[src/rtl/bmp_load_ctrl.sv]
// bmp_load_ctrl
//   Streams a BMP file byte-by-byte from a registered ROM into a RAM, parsing
//   the BMP header as it passes and optionally inverting pixel bytes.
//
//   Optional feature macro: BMP_CHECKSUM_EN
//     defined   -> adds output checksum[15:0], mod-2^16 sum of every written byte,
//                  cleared on start, valid from the done pulse until next start.
//     undefined -> no checksum port and no adder.
//
// Ports
//   clk, rst          clock (rising edge), async active-high reset
//   start, mode       copy request pulse; mode 1 = invert pixel bytes (latched on start)
//   rom_valid/addr/q  ROM read port; rom_q returns one cycle after rom_valid
//   ram_valid/addr/d  RAM write port; ram_addr = ROM index + RAM_BASE (wraps)
//   busy, done        busy from cycle after start through the done cycle
//   err_sig, err_size sticky header error flags
//   hdr_offset/width/height  parsed little-endian header fields
module bmp_load_ctrl #(
  parameter int          BYTE_WIDTH = 8,
  parameter int          ADDR_WIDTH = 20,
  parameter int          TOTAL_SIZE = 786486,
  parameter int unsigned RAM_BASE   = 0
) (
  input  logic                  clk,
  input  logic                  rst,
  input  logic                  start,
  input  logic                  mode,
  output logic                  rom_valid,
  output logic [ADDR_WIDTH-1:0] rom_addr,
  input  logic [BYTE_WIDTH-1:0] rom_q,
  output logic                  ram_valid,
  output logic [ADDR_WIDTH-1:0] ram_addr,
  output logic [BYTE_WIDTH-1:0] ram_d,
  output logic                  busy,
  output logic                  done,
  output logic                  err_sig,
  output logic                  err_size,
`ifdef BMP_CHECKSUM_EN
  output logic [15:0]           checksum,
`endif
  output logic [31:0]           hdr_offset,
  output logic [31:0]           hdr_width,
  output logic [31:0]           hdr_height
);

  if (TOTAL_SIZE < 26) begin : g_size_chk
    $error("bmp_load_ctrl: TOTAL_SIZE must be >= 26 to hold the BMP header fields");
  end
  if (BYTE_WIDTH < 8) begin : g_byte_chk
    $error("bmp_load_ctrl: BYTE_WIDTH must be >= 8");
  end

  localparam logic [2:0] S_IDLE  = 3'd0;
  localparam logic [2:0] S_READ  = 3'd1;
  localparam logic [2:0] S_DRAIN = 3'd2;
  localparam logic [2:0] S_DONE  = 3'd3;
  localparam logic [2:0] S_ERR   = 3'd4;

  localparam logic [ADDR_WIDTH-1:0] LAST_ADDR = ADDR_WIDTH'(TOTAL_SIZE - 1);
  localparam logic [ADDR_WIDTH-1:0] BASE      = ADDR_WIDTH'(RAM_BASE);

  logic [2:0]            state_q, state_d;
  logic [ADDR_WIDTH-1:0] addr_q, addr_d;     // next ROM address to issue
  logic                  mode_q, mode_d;
  logic                  rd_vld_q, rd_vld_d; // a ROM byte returns this cycle
  logic [ADDR_WIDTH-1:0] rd_idx_q, rd_idx_d; // index of the returning byte
  logic                  err_sig_q, err_sig_d;
  logic                  err_size_q, err_size_d;
  logic [23:0]           size_q, size_d;     // low three bytes of the file-size field
  logic [31:0]           off_q, off_d;
  logic [31:0]           wid_q, wid_d;
  logic [31:0]           hgt_q, hgt_d;
`ifdef BMP_CHECKSUM_EN
  logic [15:0]           cks_q, cks_d;
`endif

  logic [31:0] idx32;
  logic [7:0]  hb;
  logic [1:0]  lane;
  logic        sig_bad;
  logic        inv;

  assign idx32 = 32'(rd_idx_q);
  assign hb    = rom_q[7:0];
  // Every 4-byte header field starts at an index == 2 mod 4, so one lane
  // selector serves offset, width and height.
  assign lane  = 2'(rd_idx_q[1:0] - 2'd2);

  always_comb begin
    sig_bad = 1'b0;
    if (rd_vld_q) begin
      if (idx32 == 32'd0 && hb != 8'h42) sig_bad = 1'b1;
      if (idx32 == 32'd1 && hb != 8'h4D) sig_bad = 1'b1;
    end
  end

  // Header bytes are protected twice: index >= 54 and index >= parsed offset.
  assign inv = mode_q && (idx32 >= 32'd54) && (idx32 >= off_q);

  assign rom_valid  = (state_q == S_READ);
  assign rom_addr   = addr_q;
  assign ram_valid  = rd_vld_q && !sig_bad;
  assign ram_addr   = rd_vld_q ? ADDR_WIDTH'(rd_idx_q + BASE) : '0;
  assign ram_d      = !rd_vld_q ? '0 : (inv ? ~rom_q : rom_q);
  assign busy       = (state_q != S_IDLE);
  assign done       = (state_q == S_DONE) || (state_q == S_ERR);
  assign err_sig    = err_sig_q;
  assign err_size   = err_size_q;
  assign hdr_offset = off_q;
  assign hdr_width  = wid_q;
  assign hdr_height = hgt_q;
`ifdef BMP_CHECKSUM_EN
  assign checksum   = cks_q;
`endif

  always_comb begin
    state_d    = state_q;
    addr_d     = addr_q;
    mode_d     = mode_q;
    rd_vld_d   = 1'b0;
    rd_idx_d   = addr_q;
    err_sig_d  = err_sig_q;
    err_size_d = err_size_q;
    size_d     = size_q;
    off_d      = off_q;
    wid_d      = wid_q;
    hgt_d      = hgt_q;
`ifdef BMP_CHECKSUM_EN
    cks_d      = cks_q;
    if (ram_valid) cks_d = cks_q + 16'(ram_d);
`endif

    // Fields fill in as their bytes come back from the ROM.
    if (rd_vld_q && !sig_bad) begin
      if (idx32 >= 32'd2 && idx32 <= 32'd4) begin
        case (rd_idx_q[1:0])
          2'd2:    size_d[7:0]   = hb;
          2'd3:    size_d[15:8]  = hb;
          2'd0:    size_d[23:16] = hb;
          default: ;
        endcase
      end
      // Compare only once the top byte arrives, on the complete field.
      if (idx32 == 32'd5 && {hb, size_q} != 32'(TOTAL_SIZE)) err_size_d = 1'b1;
      if (idx32 >= 32'd10 && idx32 <= 32'd13) off_d[{lane, 3'b000} +: 8] = hb;
      if (idx32 >= 32'd18 && idx32 <= 32'd21) wid_d[{lane, 3'b000} +: 8] = hb;
      if (idx32 >= 32'd22 && idx32 <= 32'd25) hgt_d[{lane, 3'b000} +: 8] = hb;
    end

    case (state_q)
      S_IDLE: begin
        if (start) begin
          state_d    = S_READ;
          addr_d     = '0;
          mode_d     = mode;
          err_sig_d  = 1'b0;
          err_size_d = 1'b0;
          size_d     = '0;
          off_d      = 32'hFFFF_FFFF; // no inversion until the real offset lands
          wid_d      = '0;
          hgt_d      = '0;
`ifdef BMP_CHECKSUM_EN
          cks_d      = '0;
`endif
        end
      end
      S_READ: begin
        // A bad signature kills the read issued this cycle as well.
        rd_vld_d = !sig_bad;
        if (sig_bad) begin
          state_d   = S_ERR;
          err_sig_d = 1'b1;
        end else if (addr_q == LAST_ADDR) begin
          state_d = S_DRAIN;
        end else begin
          addr_d = addr_q + 1'b1;
        end
      end
      S_DRAIN: state_d = S_DONE;
      S_DONE:  state_d = S_IDLE;
      S_ERR:   state_d = S_IDLE;
      default: state_d = S_IDLE;
    endcase
  end

  always_ff @(posedge clk or posedge rst) begin
    if (rst) begin
      state_q    <= S_IDLE;
      addr_q     <= '0;
      mode_q     <= 1'b0;
      rd_vld_q   <= 1'b0;
      rd_idx_q   <= '0;
      err_sig_q  <= 1'b0;
      err_size_q <= 1'b0;
      size_q     <= '0;
      off_q      <= 32'hFFFF_FFFF;
      wid_q      <= '0;
      hgt_q      <= '0;
`ifdef BMP_CHECKSUM_EN
      cks_q      <= '0;
`endif
    end else begin
      state_q    <= state_d;
      addr_q     <= addr_d;
      mode_q     <= mode_d;
      rd_vld_q   <= rd_vld_d;
      rd_idx_q   <= rd_idx_d;
      err_sig_q  <= err_sig_d;
      err_size_q <= err_size_d;
      size_q     <= size_d;
      off_q      <= off_d;
      wid_q      <= wid_d;
      hgt_q      <= hgt_d;
`ifdef BMP_CHECKSUM_EN
      cks_q      <= cks_d;
`endif
    end
  end

endmodule

[config.mk]
export PLATFORM = ihp-sg13g2
export DESIGN_NAME = bmp_load_ctrl
export DESIGN_NICKNAME = d
export VERILOG_FILES = /design/src/rtl/bmp_load_ctrl.sv
export SDC_FILE = /design/constraint.sdc
export NUM_CORES = 1
export LEC_CHECK = 0
export BUFFER_PORTS_ARGS = -buffer_cell sg13g2_buf_2
export CAP_MARGIN = 20
export CORE_UTILIZATION = 51
export CTS_CLUSTER_SIZE = 8
export DETAILED_ROUTE_END_ITERATION = 7
export PLACE_DENSITY = 0.88
export SKIP_CTS_REPAIR_TIMING = 1
export SYNTH_ARGS = -nofsm -noshare
export SYNTH_HDL_FRONTEND = slang
export SYNTH_SLANG_ARGS = --single-unit
export TNS_END_PERCENT = 10
[constraint.sdc]
create_clock -name clk -period 3.3 [get_ports clk]
set_input_delay 0.165 -clock clk [delete_from_list [all_inputs] [get_ports clk]]
set_output_delay 0.165 -clock clk [all_outputs]
set_load 0.02 [all_outputs]
* Word level (Yosys, flattened, before mapping)
Cells that the tools add are included.
Cells by class: eq/ne operators 17, $lt $le $gt $ge 10, add/subtract/negate cells 3, bitwise operators 1, shift operators 2, reduce and logical (&&, ||, !) cells 21, muxes and demuxes 44
Operators with widths (number):
- $mux W32 | 12
- $bwmux W32 | 3
- $mux W24 | 4
- $mux W20 | 4
- $ge A20 B5 Y1 const B | 2
- $le A20 B5 Y1 const B | 2
- $mux W8 | 5
- $pmux W20 S2 | 1
- $ge A20 B32 Y1 | 1
- $logic_not A32 Y1 | 1
- $ne A32 B20 Y1 const B | 1
- $shift A8 B7 Y32 const A | 1
- $shiftx A8 B7 Y32 | 1
- $add A20 B1 Y20 const B | 1
- $eq A20 B1 Y1 const B | 1
- $eq A20 B20 Y1 const B | 1
- $eq A20 B3 Y1 const B | 1
- $ge A20 B2 Y1 const B | 1
- $ge A20 B4 Y1 const B | 1
- $ge A20 B6 Y1 const B | 1
- $le A20 B3 Y1 const B | 1
- $le A20 B4 Y1 const B | 1
- $ne A8 B7 Y1 const B | 2
- $logic_and A1 B1 Y1 | 10
- 23 further kinds | 39
Storage, ports and cells: word-level logic and storage cells 109, flip-flop bits (word level) 167, output and inout bits 150, input bits 12

* Logic depth before layout (Yosys ltp)
Gate-level depths: netlist (run 1).
depth after elaboration 10, gate-level depth with buffers 10, depth with buffers taken out 7

* Worst setup path after synthesis (run 1)
No wires, ideal clock.
kind register to register, start point reg addr_q[2], in the netlist rom_addr[2], end point reg addr_q[19], in the netlist rom_addr[19], slack 1.786 ns, cell stages (with the launch flop) 8, data required time 3.178 ns, arrival time 1.392 ns, period minus slack after synthesis 1.514 ns, path through dfrbpq_1 > and2_1 > buf_4 > nand4_1 > nor4_2 > nand4_1 > nor3_2 > mux2_1
Between the ends: longest elaborated chain between the ends 4, elaborated cells between the ends (all ways) 7, those cells by class 1 x add/sub; 2 x eq/ne; 3 x mux; 1 x reduce/logical
Ends and longest elaborated chain:
- start, declared | line 63 | logic [ADDR_WIDTH-1:0] addr_q, addr_d;
- start signal, assigned | line 204 | addr_q <= addr_d;
- $add A20 B1 Y20 | line 176 | addr_d = addr_q + 1'b1;
- $mux W20 | line 173 | end else if (addr_q == LAST_ADDR) begin
- $mux W20 | line 170 | if (sig_bad) begin
- $pmux W20 S2 | line 150 | case (state_q)
Several ways; a longest one is shown, not always the timed one. The select of a mux whose other input is x is not followed. A chain may end at the register's enable or synchronous reset.

* Worst setup path in the final report (run 1)
start point reg rd_idx_q[3], end point out ram_d[3]
Between the ends: longest elaborated chain between the ends 5, elaborated cells between the ends (all ways) 6, those cells by class 2 x order compare; 2 x mux; 2 x reduce/logical
Ends and longest elaborated chain:
- start, declared | line 66 | logic [ADDR_WIDTH-1:0] rd_idx_q, rd_idx_d;
- start signal, assigned | line 207 | rd_idx_q <= rd_idx_d;
- branches (longest 2 deep; another with $ge A20 B32 Y1)
- $logic_and A1 B1 Y1 (*) | line 98 | assign inv = mode_q && (idx32 >= 32'd54) && (idx32 >= off_q);
- $mux W8 (*) (2 in series) | line 104 | assign ram_d = !rd_vld_q ? '0 : (inv ? ~rom_q : rom_q);
- end, declared | line 33 | output logic [BYTE_WIDTH-1:0] ram_d,
Every way passes the cells marked *.

==> results of run 1 <==
==> placed cells by master (no fill, tap or decap), types with 7 or more instances in the layout <==
cell	count
o21ai_1	36
buf_1	97
buf_16	16
nor4_1	22
nand4_1	25
buf_8	33
mux2_1	88
nor3_1	14
nor2b_1	12
or2_1	7
dfrbpq_1	167
nand2_1	96
nor2_1	62
nand3_1	43
a21oi_1	48
and2_1	106
buf_2	161
a22oi_1	15
inv_1	62
nand2b_1	19
or4_1	12
nand3b_1	16
==> Yosys cell counts, types with 22 or more instances <==
| cell type | count |
|---|---|
| dfrbpq_1 | 167 |
| and2_1 | 106 |
| nand2_1 | 96 |
| mux2_1 | 88 |
| buf_1 | 65 |
| nor2_1 | 62 |
| inv_1 | 55 |
| a21oi_1 | 48 |
| nand3_1 | 43 |
| o21ai_1 | 36 |
| nand4_1 | 25 |
| nor4_1 | 22 |
==> state kept, by name (all words and copies together) (netlist names) <==
name / count
err_sig: 1
err_size: 1
hdr_height: 32
hdr_offset: 32
hdr_width: 32
mode_q: 1
rd_idx_q: 20
rd_vld_q: 1
rom_addr: 20
size_q: 24
state_q: 3
==> critical path, delay by kind of cell (launching register included) <==
kind                   cells  cell delay (ns)
DFF                        1             0.23
AOI/OAI and AO/OA          3             0.44
and+or+nand+nor            3             0.37
buffers and inverters      3             0.59
==> metal layers <==
layer	vias up	wire length, microns	global-route usage
Metal3	255	17000	0.175
Metal2	3675	19200	0.274
Metal1	3830	-	-
Metal5	-	27	0
Metal4	4	1610	0.00284
==> power by group through the flow <==
stage          clock network [W]  registers, W  logic (W)
5_1_grt                  0.00221       0.00314    0.00119
6_report                 0.00211       0.00312    0.00109
4_1_cts                  0.00212       0.00312    0.00108
3_3_place_gp                   0       0.00314    0.00105
2_1_floorplan                  0       0.00312   0.000771
3_5_place_dp                   0       0.00314    0.00107
==> worst paths after layout <==
check / slack [ns] / start / end / cells past startpoint
max in group asynchronous: 2.20 / rst / rd_idx_q[12] / 6
min in group asynchronous: 0.25 / rst / hdr_height[13] / 3
min: 0.03 / start / state_q[0] / 3
max: 1.12 / rd_idx_q[3] / ram_d[3] / 9
max reg2reg: 1.22 / rd_idx_q[6] / hdr_width[15] / 6
min reg2reg: 0.25 / rom_addr[3] / rd_idx_q[3] / 0
==> kinds of logic (layout without fill, tap and decap cells) <==
kind of cell,Yosys count,after routing,synth area share
AOI/OAI and AO/OA,103,103,0.0610
muxes,88,88,0.0994
DFF,167,167,0.509
buffers and inverters,143,370,0.0624
xor gates and xnor gates,5,5,0.00452
and+or+nand+nor,458,458,0.263
==> cell type report <==
type	count	area, sq um	share of cell area
sequential	167	8180	0.429
multi-input combinational	654	6880	0.360
timing repair buffer	259	2180	0.114
clock buffer	49	1500	0.0788
inverter	55	299	0.0157
clock inverter	7	38.1	0.00200
==> metrics by stage <==
stage | total power, W | area, sq um | worst slack [ns] | std cells | util
global route | 0.00653 | 19100 | 0.974 | 1191 | 0.620
finish | 0.00633 | 19100 | 1.12 | 1191 | 0.620
CTS | 0.00632 | 19100 | 1.12 | 1190 | 0.619
global placement | 0.00418 | 17500 | 1.35 | 1134 | 0.569
floorplan | 0.00389 | 16100 | 0.0873 | 964 | -
detailed placement | 0.00421 | 17500 | 1.30 | 1134 | 0.569
==> Flow_metrics.wiki, run 1 <==
{| class="wikitable"
! Metric !! Value
|-
| Largest fanout on the critical path || 8
|-
| Synth-to-layout area growth || 18.8%
|-
| Count of input and output buffers || 161
|-
| Fillers || 1516
|-
| Clock Path Buffers || 3
|-
| Starting DRT DRC Count || 511
|-
| Total Neg Setup Slack || 0 ns
|-
| Path class of the lowest-slack min-delay path || input port to flop
|-
| Total wire length after detailed routing || 37.8 mm
|-
| Kind of start point of the critical path || flop
|-
| Library cell with the largest summed area after synthesis || dfrbpq_1
|-
| TritonCTS clock tree || built
|-
| Leakage power summed over all cells || 864 nW
|-
| CP Data Required Time || 3.13 ns
|-
| Skew-Pair Late Insertion Delay || 0.38 ns
|-
| Via count of the first global-routing pass || 7739
|-
| Width of the chip || 212 microns
|-
| Pin count of the biggest net entering global routing || 17
|-
| Max-slew violation count || 0
|-
| CP peak stage delay || 0.25 ns
|-
| Detail-routed net length per standard cell || 31.7 microns
|-
| Post-route ant nets || 0
|-
| Arrival time at the worst endpoint || 2.02 ns
|-
| Failing checks || max-fanout violations
|-
| First-pass GRT wire length || 57.0 mm
|-
| Worst supply voltage drop on vdd || 10600 uV
|-
| Achievable Freq || 459 MHz
|-
| Ratio of routed vias to standard cells || 6.52
|-
| Starting utilization of the core area || 0.522
|-
| Residual DRC || 0
|-
| Initial antenna violation count || 0
|-
| Overflow left after global routing || 0
|-
| Share of the yosys chip area belonging to registers || 0.509
|-
| Net switching power || 0.00146 W
|-
| First-pass iteration count of the detailed router || 5
|-
| Register bit count reported by yosys || 167
|-
| Warning count from the yosys run || 1
|-
| Worst-margin pin slew || 0.611 ns
|-
| Run status || finished, violations left
|-
| Critical path's slowest cell || buf_1
|-
| Number of buffers added by the clock tree synthesis step || 49
|-
| Comb pwr share || 0.172
|-
| Sw Ratio || 0.231
|-
| Final clock skew || 0.0147 ns
|-
| Global Route Usage Sum || 0.111
|-
| Net Count, Synth || 976
|-
| Mapped Cells || 964
|-
| Top-area cell type share of the netlist area || 0.509
|-
| Relative slew slack || 0.756
|-
| Area of the die || 45100 sq um
|-
| Vert. Die Dim || 212 microns
|-
| I/O pin count || 162
|-
| Synthesized area per cell || 16.7 sq um
|-
| Final GP Congestion || 0.540
|-
| Cell-internal power || 0.00486 W
|-
| Sequential share of power || 0.493
|-
| Setup violators final || 0
|-
| Pwr/cell area || 332 nW/um^2
|-
| Taps Inserted || 0
|-
| Share of the cycle needed by the critical path after routing || 0.661
|-
| Setup repair after global routing missed its margin || false
|-
| Clock network power share || 0.334
|-
| Crit Path Category || flop to primary output
|-
| CP Capture Type || primary output
|-
| DPL Wire Length || 28.8 mm
|-
| Max-fanout violation count || 1
|-
| Number of hold-slack violations in the final timing report || 0
|-
| Min Hold Slack || 0.0346 ns
|-
| Fraction of final layout cells with drive strength greater than 1 || 0.187
|-
| Shortest clock period the worst path allows after layout || 2.18 ns
|-
| CTS clk-pin slew, worst paths || 0.03 ns
|-
| Net count, final || 1198
|-
| Total vias in the final route || 7764
|-
| Critical path cell sequence || a22oi_1 > and2_1 > a221oi_1 > a221oi_1 > buf_1 > buf_1 > or4_1 > nand4_1 > buf_2
|-
| Post-Syn Area || 16100 sq um
|-
| Most used DFF post-synth || dfrbpq_1
|-
| Core region area || 30800 sq um
|-
| Library cells used by synthesis || 31
|-
| Level count of the clock H-tree || 5
|-
| Top cells by area, synth || dfrbpq_1, mux2_1, and2_1, nand2_1, buf_1
|-
| Max-cap violations || 0
|-
| N_diodes || 0
|-
| Std-Cell Rows || 46
|-
| Number of clock sinks seen by CTS || 167
|-
| CTS Root Cell || buf_8
|}
Power figures use the tool's default switching activity.
==> inputs of run 2 (changes only) <==
--- a/config.mk
+++ b/config.mk
@@ -5,9 +5,10 @@
 export SDC_FILE = /design/constraint.sdc
 export NUM_CORES = 1
 export LEC_CHECK = 0
+export ABC_AREA = 1
 export BUFFER_PORTS_ARGS = -buffer_cell sg13g2_buf_2
 export CAP_MARGIN = 20
-export CORE_UTILIZATION = 51
+export CORE_UTILIZATION = 50
 export CTS_CLUSTER_SIZE = 8
 export DETAILED_ROUTE_END_ITERATION = 7
 export PLACE_DENSITY = 0.88
==> constraint.sdc (replaced) <==
create_clock -name clk -period 1.9 [get_ports clk]
set_input_delay 0.095 -clock clk [delete_from_list [all_inputs] [get_ports clk]]
set_output_delay 0.095 -clock clk [all_outputs]
set_load 0.02 [all_outputs]
==> run 2 against run 1 <==
Against the previous run:
- sequential share of layout area is 2.3 points higher
- first-iteration DRC count is 20% higher
- critical path depth is 11 higher
- utilization is 2.6 points higher
- the run ends with max-fanout violations, negative setup slack unresolved
- die area is 7.3% lower
- sequential power is 88% higher
- clock power is 73% higher
- combinational power is 110% higher
- register-to-register slack worse by 1.2 ns
==> Flow_metrics.wiki, run 2 <==
{| class="wikitable"
! Metric !! Value
|-
| Run status || finished, violations left
|-
| Failing checks || max-fanout violations, negative setup slack
|-
| Post-route ant nets || 0
|-
| DPL Wire Length || 25.5 mm
|-
| Total vias in the final route || 7502
|-
| Mapped Cells || 894
|-
| Total wire length after detailed routing || 34.9 mm
|-
| Fraction of final layout cells with drive strength greater than 1 || 0.269
|-
| TritonCTS clock tree || built
|-
| Synth-to-layout area growth || 26.2%
|-
| Leakage power summed over all cells || 777 nW
|-
| CTS clk-pin slew, worst paths || 0.03 ns
|-
| Most instantiated library cell after synthesis || dfrbpq_1
|-
| Warning count from the yosys run || 1
|-
| Metal4 Wirelength || 2.33 mm
|-
| CP Capture Type || primary output
|-
| Critical path origin || rd_idx_q[3]
|-
| RR Startpoint || rd_idx_q[8]
|-
| Critical path's slowest cell || dfrbpq_2
|-
| Detail-routed net length per standard cell || 29.5 microns
|-
| CP Capture Point || ram_d[7]
|-
| Width of the chip || 205 microns
|-
| Synthesized area per cell || 16.1 sq um
|-
| First-pass iteration count of the detailed router || 5
|-
| Setup slack after layout || -0.0352 ns
|-
| Critical path cell sequence || nand2_1 > o21ai_1 > inv_1 > nand2_2 > nand2_2 > nand2_2 > nand2_2 > nand2_2 > nand2_2 > nand2_2 > nand2_2 > nand2_2 > nand2_2 > nand2_2 > nand2_2 > nand2_2 > nand2_2 > nand2_2 > nor2b_2 > buf_8
|-
| Worst-margin pin slew || 0.378 ns
|-
| Max-slew violation count || 0
|-
| Fillers || 1296
|-
| Cell seen most often among critical-path stages || nand2_2
|-
| Fin area || 18100 sq um
|-
| Number of buffers added by the clock tree synthesis step || 49
|-
| Startpoint of the worst hold path || rom_q[1]
|-
| Sequential share of power || 0.496
|-
| Worst supply voltage drop on vdd || 9680 uV
|-
| Overall power consumption || 0.0118 W
|-
| Library cell with the largest summed area after synthesis || dfrbpq_1
|-
| CP delay by family, top || simple AND/OR/NAND/NOR gates
|-
| Min Hold Slack || 0.142 ns
|-
| Metal3 routed wirelength || 14.5 mm
|-
| Count of input and output buffers || 161
|-
| Library cells used by synthesis || 33
|-
| R2r worst-path depth || 11
|-
| Net count, final || 1189
|-
| Vert. Die Dim || 205 microns
|-
| Kind of start point of the critical path || flop
|-
| CP Data Required Time || 1.80 ns
|-
| Starting utilization of the core area || 0.512
|-
| Comb pwr share || 0.195
|-
| CTS Root Cell || buf_8
|-
| Achievable Freq || 517 MHz
|-
| Ratio of routed vias to standard cells || 6.35
|-
| Sum of routed wire segments on Metal2 || 18.1 mm
|-
| Sw Ratio || 0.247
|-
| Pin count of the biggest net entering global routing || 17
|-
| Arrival time at the worst endpoint || 1.84 ns
|-
| Setup violators final || 8
|-
| Starting DRT DRC Count || 614
|-
| Post-synth top cells || dfrbpq_1, a21oi_1, inv_1, o21ai_1, nand2_1
|-
| Via count of the first global-routing pass || 7189
|-
| Post-Syn Area || 14400 sq um
|-
| Share of the cycle needed by the critical path after routing || 1.02
|-
| Global Route Usage Sum || 0.108
|-
| Level count of the clock H-tree || 5
|-
| Relative slew slack || 0.849
|-
| Reg2Reg Capture Point || hdr_offset[1]
|-
| Largest fanout on the critical path || 8
|-
| Instance area at placement || 16000 sq um
|-
| Setup repair after global routing missed its margin || true
|-
| Final clock skew || 0.0138 ns
|-
| Cell-internal power || 0.00890 W
|-
| Initial antenna violation count || 0
|-
| Net switching power || 0.00292 W
|-
| Core region area || 28100 sq um
|-
| Taps Inserted || 0
|-
| N_diodes || 0
|-
| Net Count, Synth || 906
|-
| Number of clock sinks seen by CTS || 167
|-
| Highest-count cells in the layout ignoring fill and taps || buf_2, dfrbpq_1, a21oi_1, o21ai_1, inv_1
|-
| Total buffers and inverters traversed by the critical path || 2
|-
| Max-fanout violation count || 1
|-
| First-pass GRT wire length || 51.7 mm
|-
| Std-Cell Rows || 44
|-
| Register bit count reported by yosys || 167
|-
| Skew-Pair Late Insertion Delay || 0.38 ns
|-
| Area of the die || 41900 sq um
|-
| Setup slack of the most critical reg-to-reg path || 0.05 ns
|-
| I/O pin count || 162
|-
| Clock Path Buffers || 3
|-
| Max-cap violations || 0
|-
| Share of the yosys chip area belonging to registers || 0.569
|-
| CP peak stage delay || 0.22 ns
|-
| Top cells by area, synth || dfrbpq_1, a21oi_1, o21ai_1, inv_1, nand2_1
|-
| Most common cell after layout, fill and taps aside || buf_2
|-
| Number of hold-slack violations in the final timing report || 0
|-
| Most used DFF post-synth || dfrbpq_1
|-
| Overflow left after global routing || 0
|-
| Clock network power share || 0.309
|-
| Shortest clock period the worst path allows after layout || 1.94 ns
|-
| Crit Path Category || flop to primary output
|-
| Top-area cell type share of the netlist area || 0.569
|-
| Pwr/cell area || 651 nW/um^2
|-
| Pre-CTS setup slack || 0.101 ns
|-
| Final GP Congestion || 0.516
|-
| Depth of the critical timing path with buffers and inverters included || 20
|-
| Path class of the lowest-slack min-delay path || input port to flop
|-
| Residual DRC || 0
|}
## run 2: cell types whose count changed after synthesis, moves of 12 or more
cell and delta:
nand2b_1 -13, a21oi_1 +89, nor2_1 -30, buf_2 -15, nor4_1 -13, mux2_1 -87, nand3_1 -22, o21ai_1 +100
buf_1 -35, inv_1 +81, and2_1 -101, nand4_1 -13, nand3b_1 -12
## run 2: area by class of cell
class | instances | area (sq um) | share of cell area
Sequential cell | 167 | 8200 | 0.452
Clock inverter | 7 | 38.1 | 0.00210
Timing Repair Buffer | 283 | 2600 | 0.143
Clock buffer | 49 | 1500 | 0.0829
Multi-Input combinational cell | 530 | 4940 | 0.272
Inverter | 146 | 864 | 0.0476
## run 2: worst min-delay path by stage
stage	cells past startpoint	slack [ns]	endpoint
2_1_floorplan	2	0.22	state_q[0]
3_3_place_gp	0	0.23	rd_idx_q[13]
3_5_place_dp	0	0.23	rd_idx_q[13]
4_1_cts	2	-0.11	mode_q
5_1_grt	3	0.11	hdr_height[28]
6_report	3	0.14	hdr_height[9]
## run 2: cells by family after synthesis
logic type	count (synthesis)	share of synthesized area
simple gates	248	0.154
mux	1	0.00126
compound gates	279	0.177
flops	167	0.569
buf+inv	197	0.0967
xor+xnor	2	0.00202
## run 2: metrics by stage
step           cells  utilization  TNS, ns
2_1_floorplan    894            -        0
3_3_place_gp    1103        0.571        0
3_5_place_dp    1103        0.571        0
4_1_cts         1159        0.625    -1.33
5_1_grt         1182        0.646    -1.49
6_report        1182        0.646   -0.202
## run 2: power by group through the flow
stage	sequential [W]	combinational [W]	clock (W)
2_1_floorplan	0.00589	0.00129	0
3_3_place_gp	0.00587	0.00205	0
3_5_place_dp	0.00589	0.00211	0
4_1_cts	0.00585	0.00213	0.00367
5_1_grt	0.00590	0.00253	0.00384
6_report	0.00586	0.00231	0.00365
## run 2: worst reg2reg max path, stage delays in order (launching register included)
cell and delay [ns]:
dfrbpq_2 0.20, nor4_2 0.16, nand3_1 0.12, nor3_2 0.14, nand2_2 0.10, nor2_2 0.12
inv_4 0.05, nor4_2 0.25, nand2_2 0.26, buf_8 0.15, buf_1 0.09, a21oi_1 0.08
## run 2: routing by layer
layer / up-vias / global-route usage / part of all wire
Metal1: 3660 / - / -
Metal2: 3471 / 0.280 / 0.52
Metal3: 366 / 0.162 / 0.41
Metal4: 5 / 0.00510 / 0.067
Metal5: - / 0 / 0.0011
==> inputs of run 3 (changes only) <==
--- a/config.mk
+++ b/config.mk
@@ -11,6 +11,7 @@
 export CORE_UTILIZATION = 50
 export CTS_CLUSTER_SIZE = 8
 export DETAILED_ROUTE_END_ITERATION = 7
+export GPL_TIMING_DRIVEN = 0
 export PLACE_DENSITY = 0.88
 export SKIP_CTS_REPAIR_TIMING = 1
 export SYNTH_ARGS = -nofsm -noshare
==> run 3 against run 2 <==
Against the previous run:
- the flow still finishes with violations (max-fanout violations, negative setup slack)
- critical endpoint is now ram_d[3]
- worst setup slack got worse by 0.13 ns
- fmax decreased by 6.1%
- global-route usage increased by 0.48 points
- final cell count increased by 2.8%
==> Flow_metrics.wiki, run 3 (synthesis results as in run 2) <==
{| class="wikitable"
! Metric !! Value
|-
| Fraction of final layout cells with drive strength greater than 1 || 0.263
|-
| Kind of start point of the critical path || flop
|-
| Total vias in the final route || 7827
|-
| CTS clk-pin slew, worst paths || 0.03 ns
|-
| Global Route Usage Sum || 0.113
|-
| First-pass iteration count of the detailed router || 5
|-
| Skew-Pair Late Insertion Delay || 0.37 ns
|-
| Setup repair after global routing missed its margin || true
|-
| N_diodes || 0
|-
| First-pass GRT wire length || 53.3 mm
|-
| Net count, final || 1222
|-
| Detail-routed net length per standard cell || 30.7 microns
|-
| Shortest clock period the worst path allows after layout || 2.06 ns
|-
| Overflow left after global routing || 0
|-
| Max-slew violation count || 0
|-
| CP Capture Type || primary output
|-
| Number of hold-slack violations in the final timing report || 0
|-
| Cell seen most often among critical-path stages || nand2_2
|-
| Starting utilization of the core area || 0.512
|-
| I/O pin count || 162
|-
| Max-cap violations || 0
|-
| Setup violators final || 26
|-
| Fin area || 18500 sq um
|-
| Taps Inserted || 0
|-
| Run status || finished, violations left
|-
| Instance area at placement || 16300 sq um
|-
| Crit Path Category || flop to primary output
|-
| CP Data Required Time || 1.80 ns
|-
| Pre-CTS setup slack || -0.131 ns
|-
| Max-fanout violation count || 1
|-
| Largest fanout on the critical path || 5
|-
| Worst-margin pin slew || 0.356 ns
|-
| Core region area || 28100 sq um
|-
| Synth-to-layout area growth || 28.8%
|-
| Width of the chip || 205 microns
|-
| Area of the die || 41900 sq um
|-
| Final GP Congestion || 0.518
|-
| Critical path's slowest cell || dfrbpq_1
|-
| Share of the cycle needed by the critical path after routing || 1.08
|-
| CP peak stage delay || 0.19 ns
|-
| Vert. Die Dim || 205 microns
|-
| Setup slack after layout || -0.161 ns
|-
| Number of buffers added by the clock tree synthesis step || 49
|-
| Total buffers and inverters traversed by the critical path || 5
|-
| Ratio of routed vias to standard cells || 6.44
|-
| Clock Path Buffers || 3
|-
| Worst supply voltage drop on vdd || 17300 uV
|-
| Achievable Freq || 485 MHz
|-
| Via count of the first global-routing pass || 7263
|-
| Leakage power summed over all cells || 741 nW
|-
| Highest-count cells in the layout ignoring fill and taps || buf_2, dfrbpq_1, a21oi_1, o21ai_1, inv_1
|-
| Most common cell after layout, fill and taps aside || buf_2
|-
| Failing checks || max-fanout violations, negative setup slack
|-
| TritonCTS clock tree || built
|-
| Path class of the lowest-slack min-delay path || input port to flop
|-
| Residual DRC || 0
|-
| Std-Cell Rows || 44
|-
| Min Hold Slack || 0.00425 ns
|-
| Pin count of the biggest net entering global routing || 17
|-
| Arrival time at the worst endpoint || 1.97 ns
|-
| Initial antenna violation count || 0
|-
| DPL Wire Length || 27.8 mm
|-
| Total wire length after detailed routing || 37.3 mm
|-
| CTS Root Cell || buf_8
|-
| Final standard cell utilization of the core || 0.659
|-
| Relative slew slack || 0.858
|-
| Number of clock sinks seen by CTS || 167
|-
| Starting DRT DRC Count || 598
|-
| Count of input and output buffers || 159
|-
| Final clock skew || 0.0104 ns
|-
| Post-route ant nets || 0
|-
| Level count of the clock H-tree || 5
|-
| Pwr/cell area || 648 nW/um^2
|-
| CP delay by family, top || simple AND/OR/NAND/NOR gates
|}
-- run 3: cell count changes in the layout (fill, tap and decap cells not counted), sizes merged --
cell and change:
buf +33
-- run 3: final cells by class --
class | count | area [sq um]
fillers | 1343 | 9580
flip-flops and latches | 167 | 8190
multi-input cells | 530 | 4920
repair buffers | 265 | 2450
clock buffers | 49 | 1500
inverters | 146 | 864
plain buffers | 51 | 564
clock inverters | 7 | 38.1
-- run 3: worst reg2reg max path: stages (launching register included) --
cell and delay [ns]:
dfrbpq_2 0.21, nor4_2 0.15, nand3_1 0.13, nor3_2 0.15, nand2_2 0.09, buf_1 0.11
nor4_2 0.25, buf_1 0.13, and2_1 0.09, buf_4 0.12, buf_8 0.09, buf_1 0.15
o21ai_1 0.09, a21oi_1 0.08
-- run 3: metrics by stage --
stage / std cells / power (W) / TNS (ns)
floorplan: 894 / 0.00718 / 0
global placement: 1053 / 0.00793 / -62.84
detailed placement: 1122 / 0.00810 / -1.91
CTS: 1178 / 0.0118 / -5.90
global route: 1215 / 0.0124 / -8.59
finish: 1215 / 0.0120 / -1.55
-- run 3: final timing paths --
check	startpoint	endpoint	slack (ns)	cells past startpoint
hold reg to reg	rom_addr[13]	rd_idx_q[13]	0.22	0
hold / removal	rom_q[5]	size_q[5]	0.004	3
max in group asynchronous	rst	hdr_offset[28]	0.78	7
setup / recovery	rd_idx_q[1]	ram_d[3]	-0.16	25
setup reg to reg	rd_idx_q[14]	hdr_width[15]	-0.08	13
min in group asynchronous	rst	hdr_height[31]	0.24	4
-- run 3: per-layer routing --
| layer | GRT usage | share of wire | wire length [microns] |
|---|---|---|---|
| Metal5 | 0 | 0.00067 | 25 |
| Metal4 | 0.00542 | 0.074 | 2740 |
| Metal3 | 0.169 | 0.42 | 15700 |
| Metal2 | 0.292 | 0.50 | 18800 |
-- run 3: power by group --
group          internal, W  total [W]  switching [W]
clock network      0.00251    0.00368        0.00117
logic             0.000864    0.00250        0.00164
registers          0.00561    0.00583       0.000212
total              0.00898     0.0120        0.00302
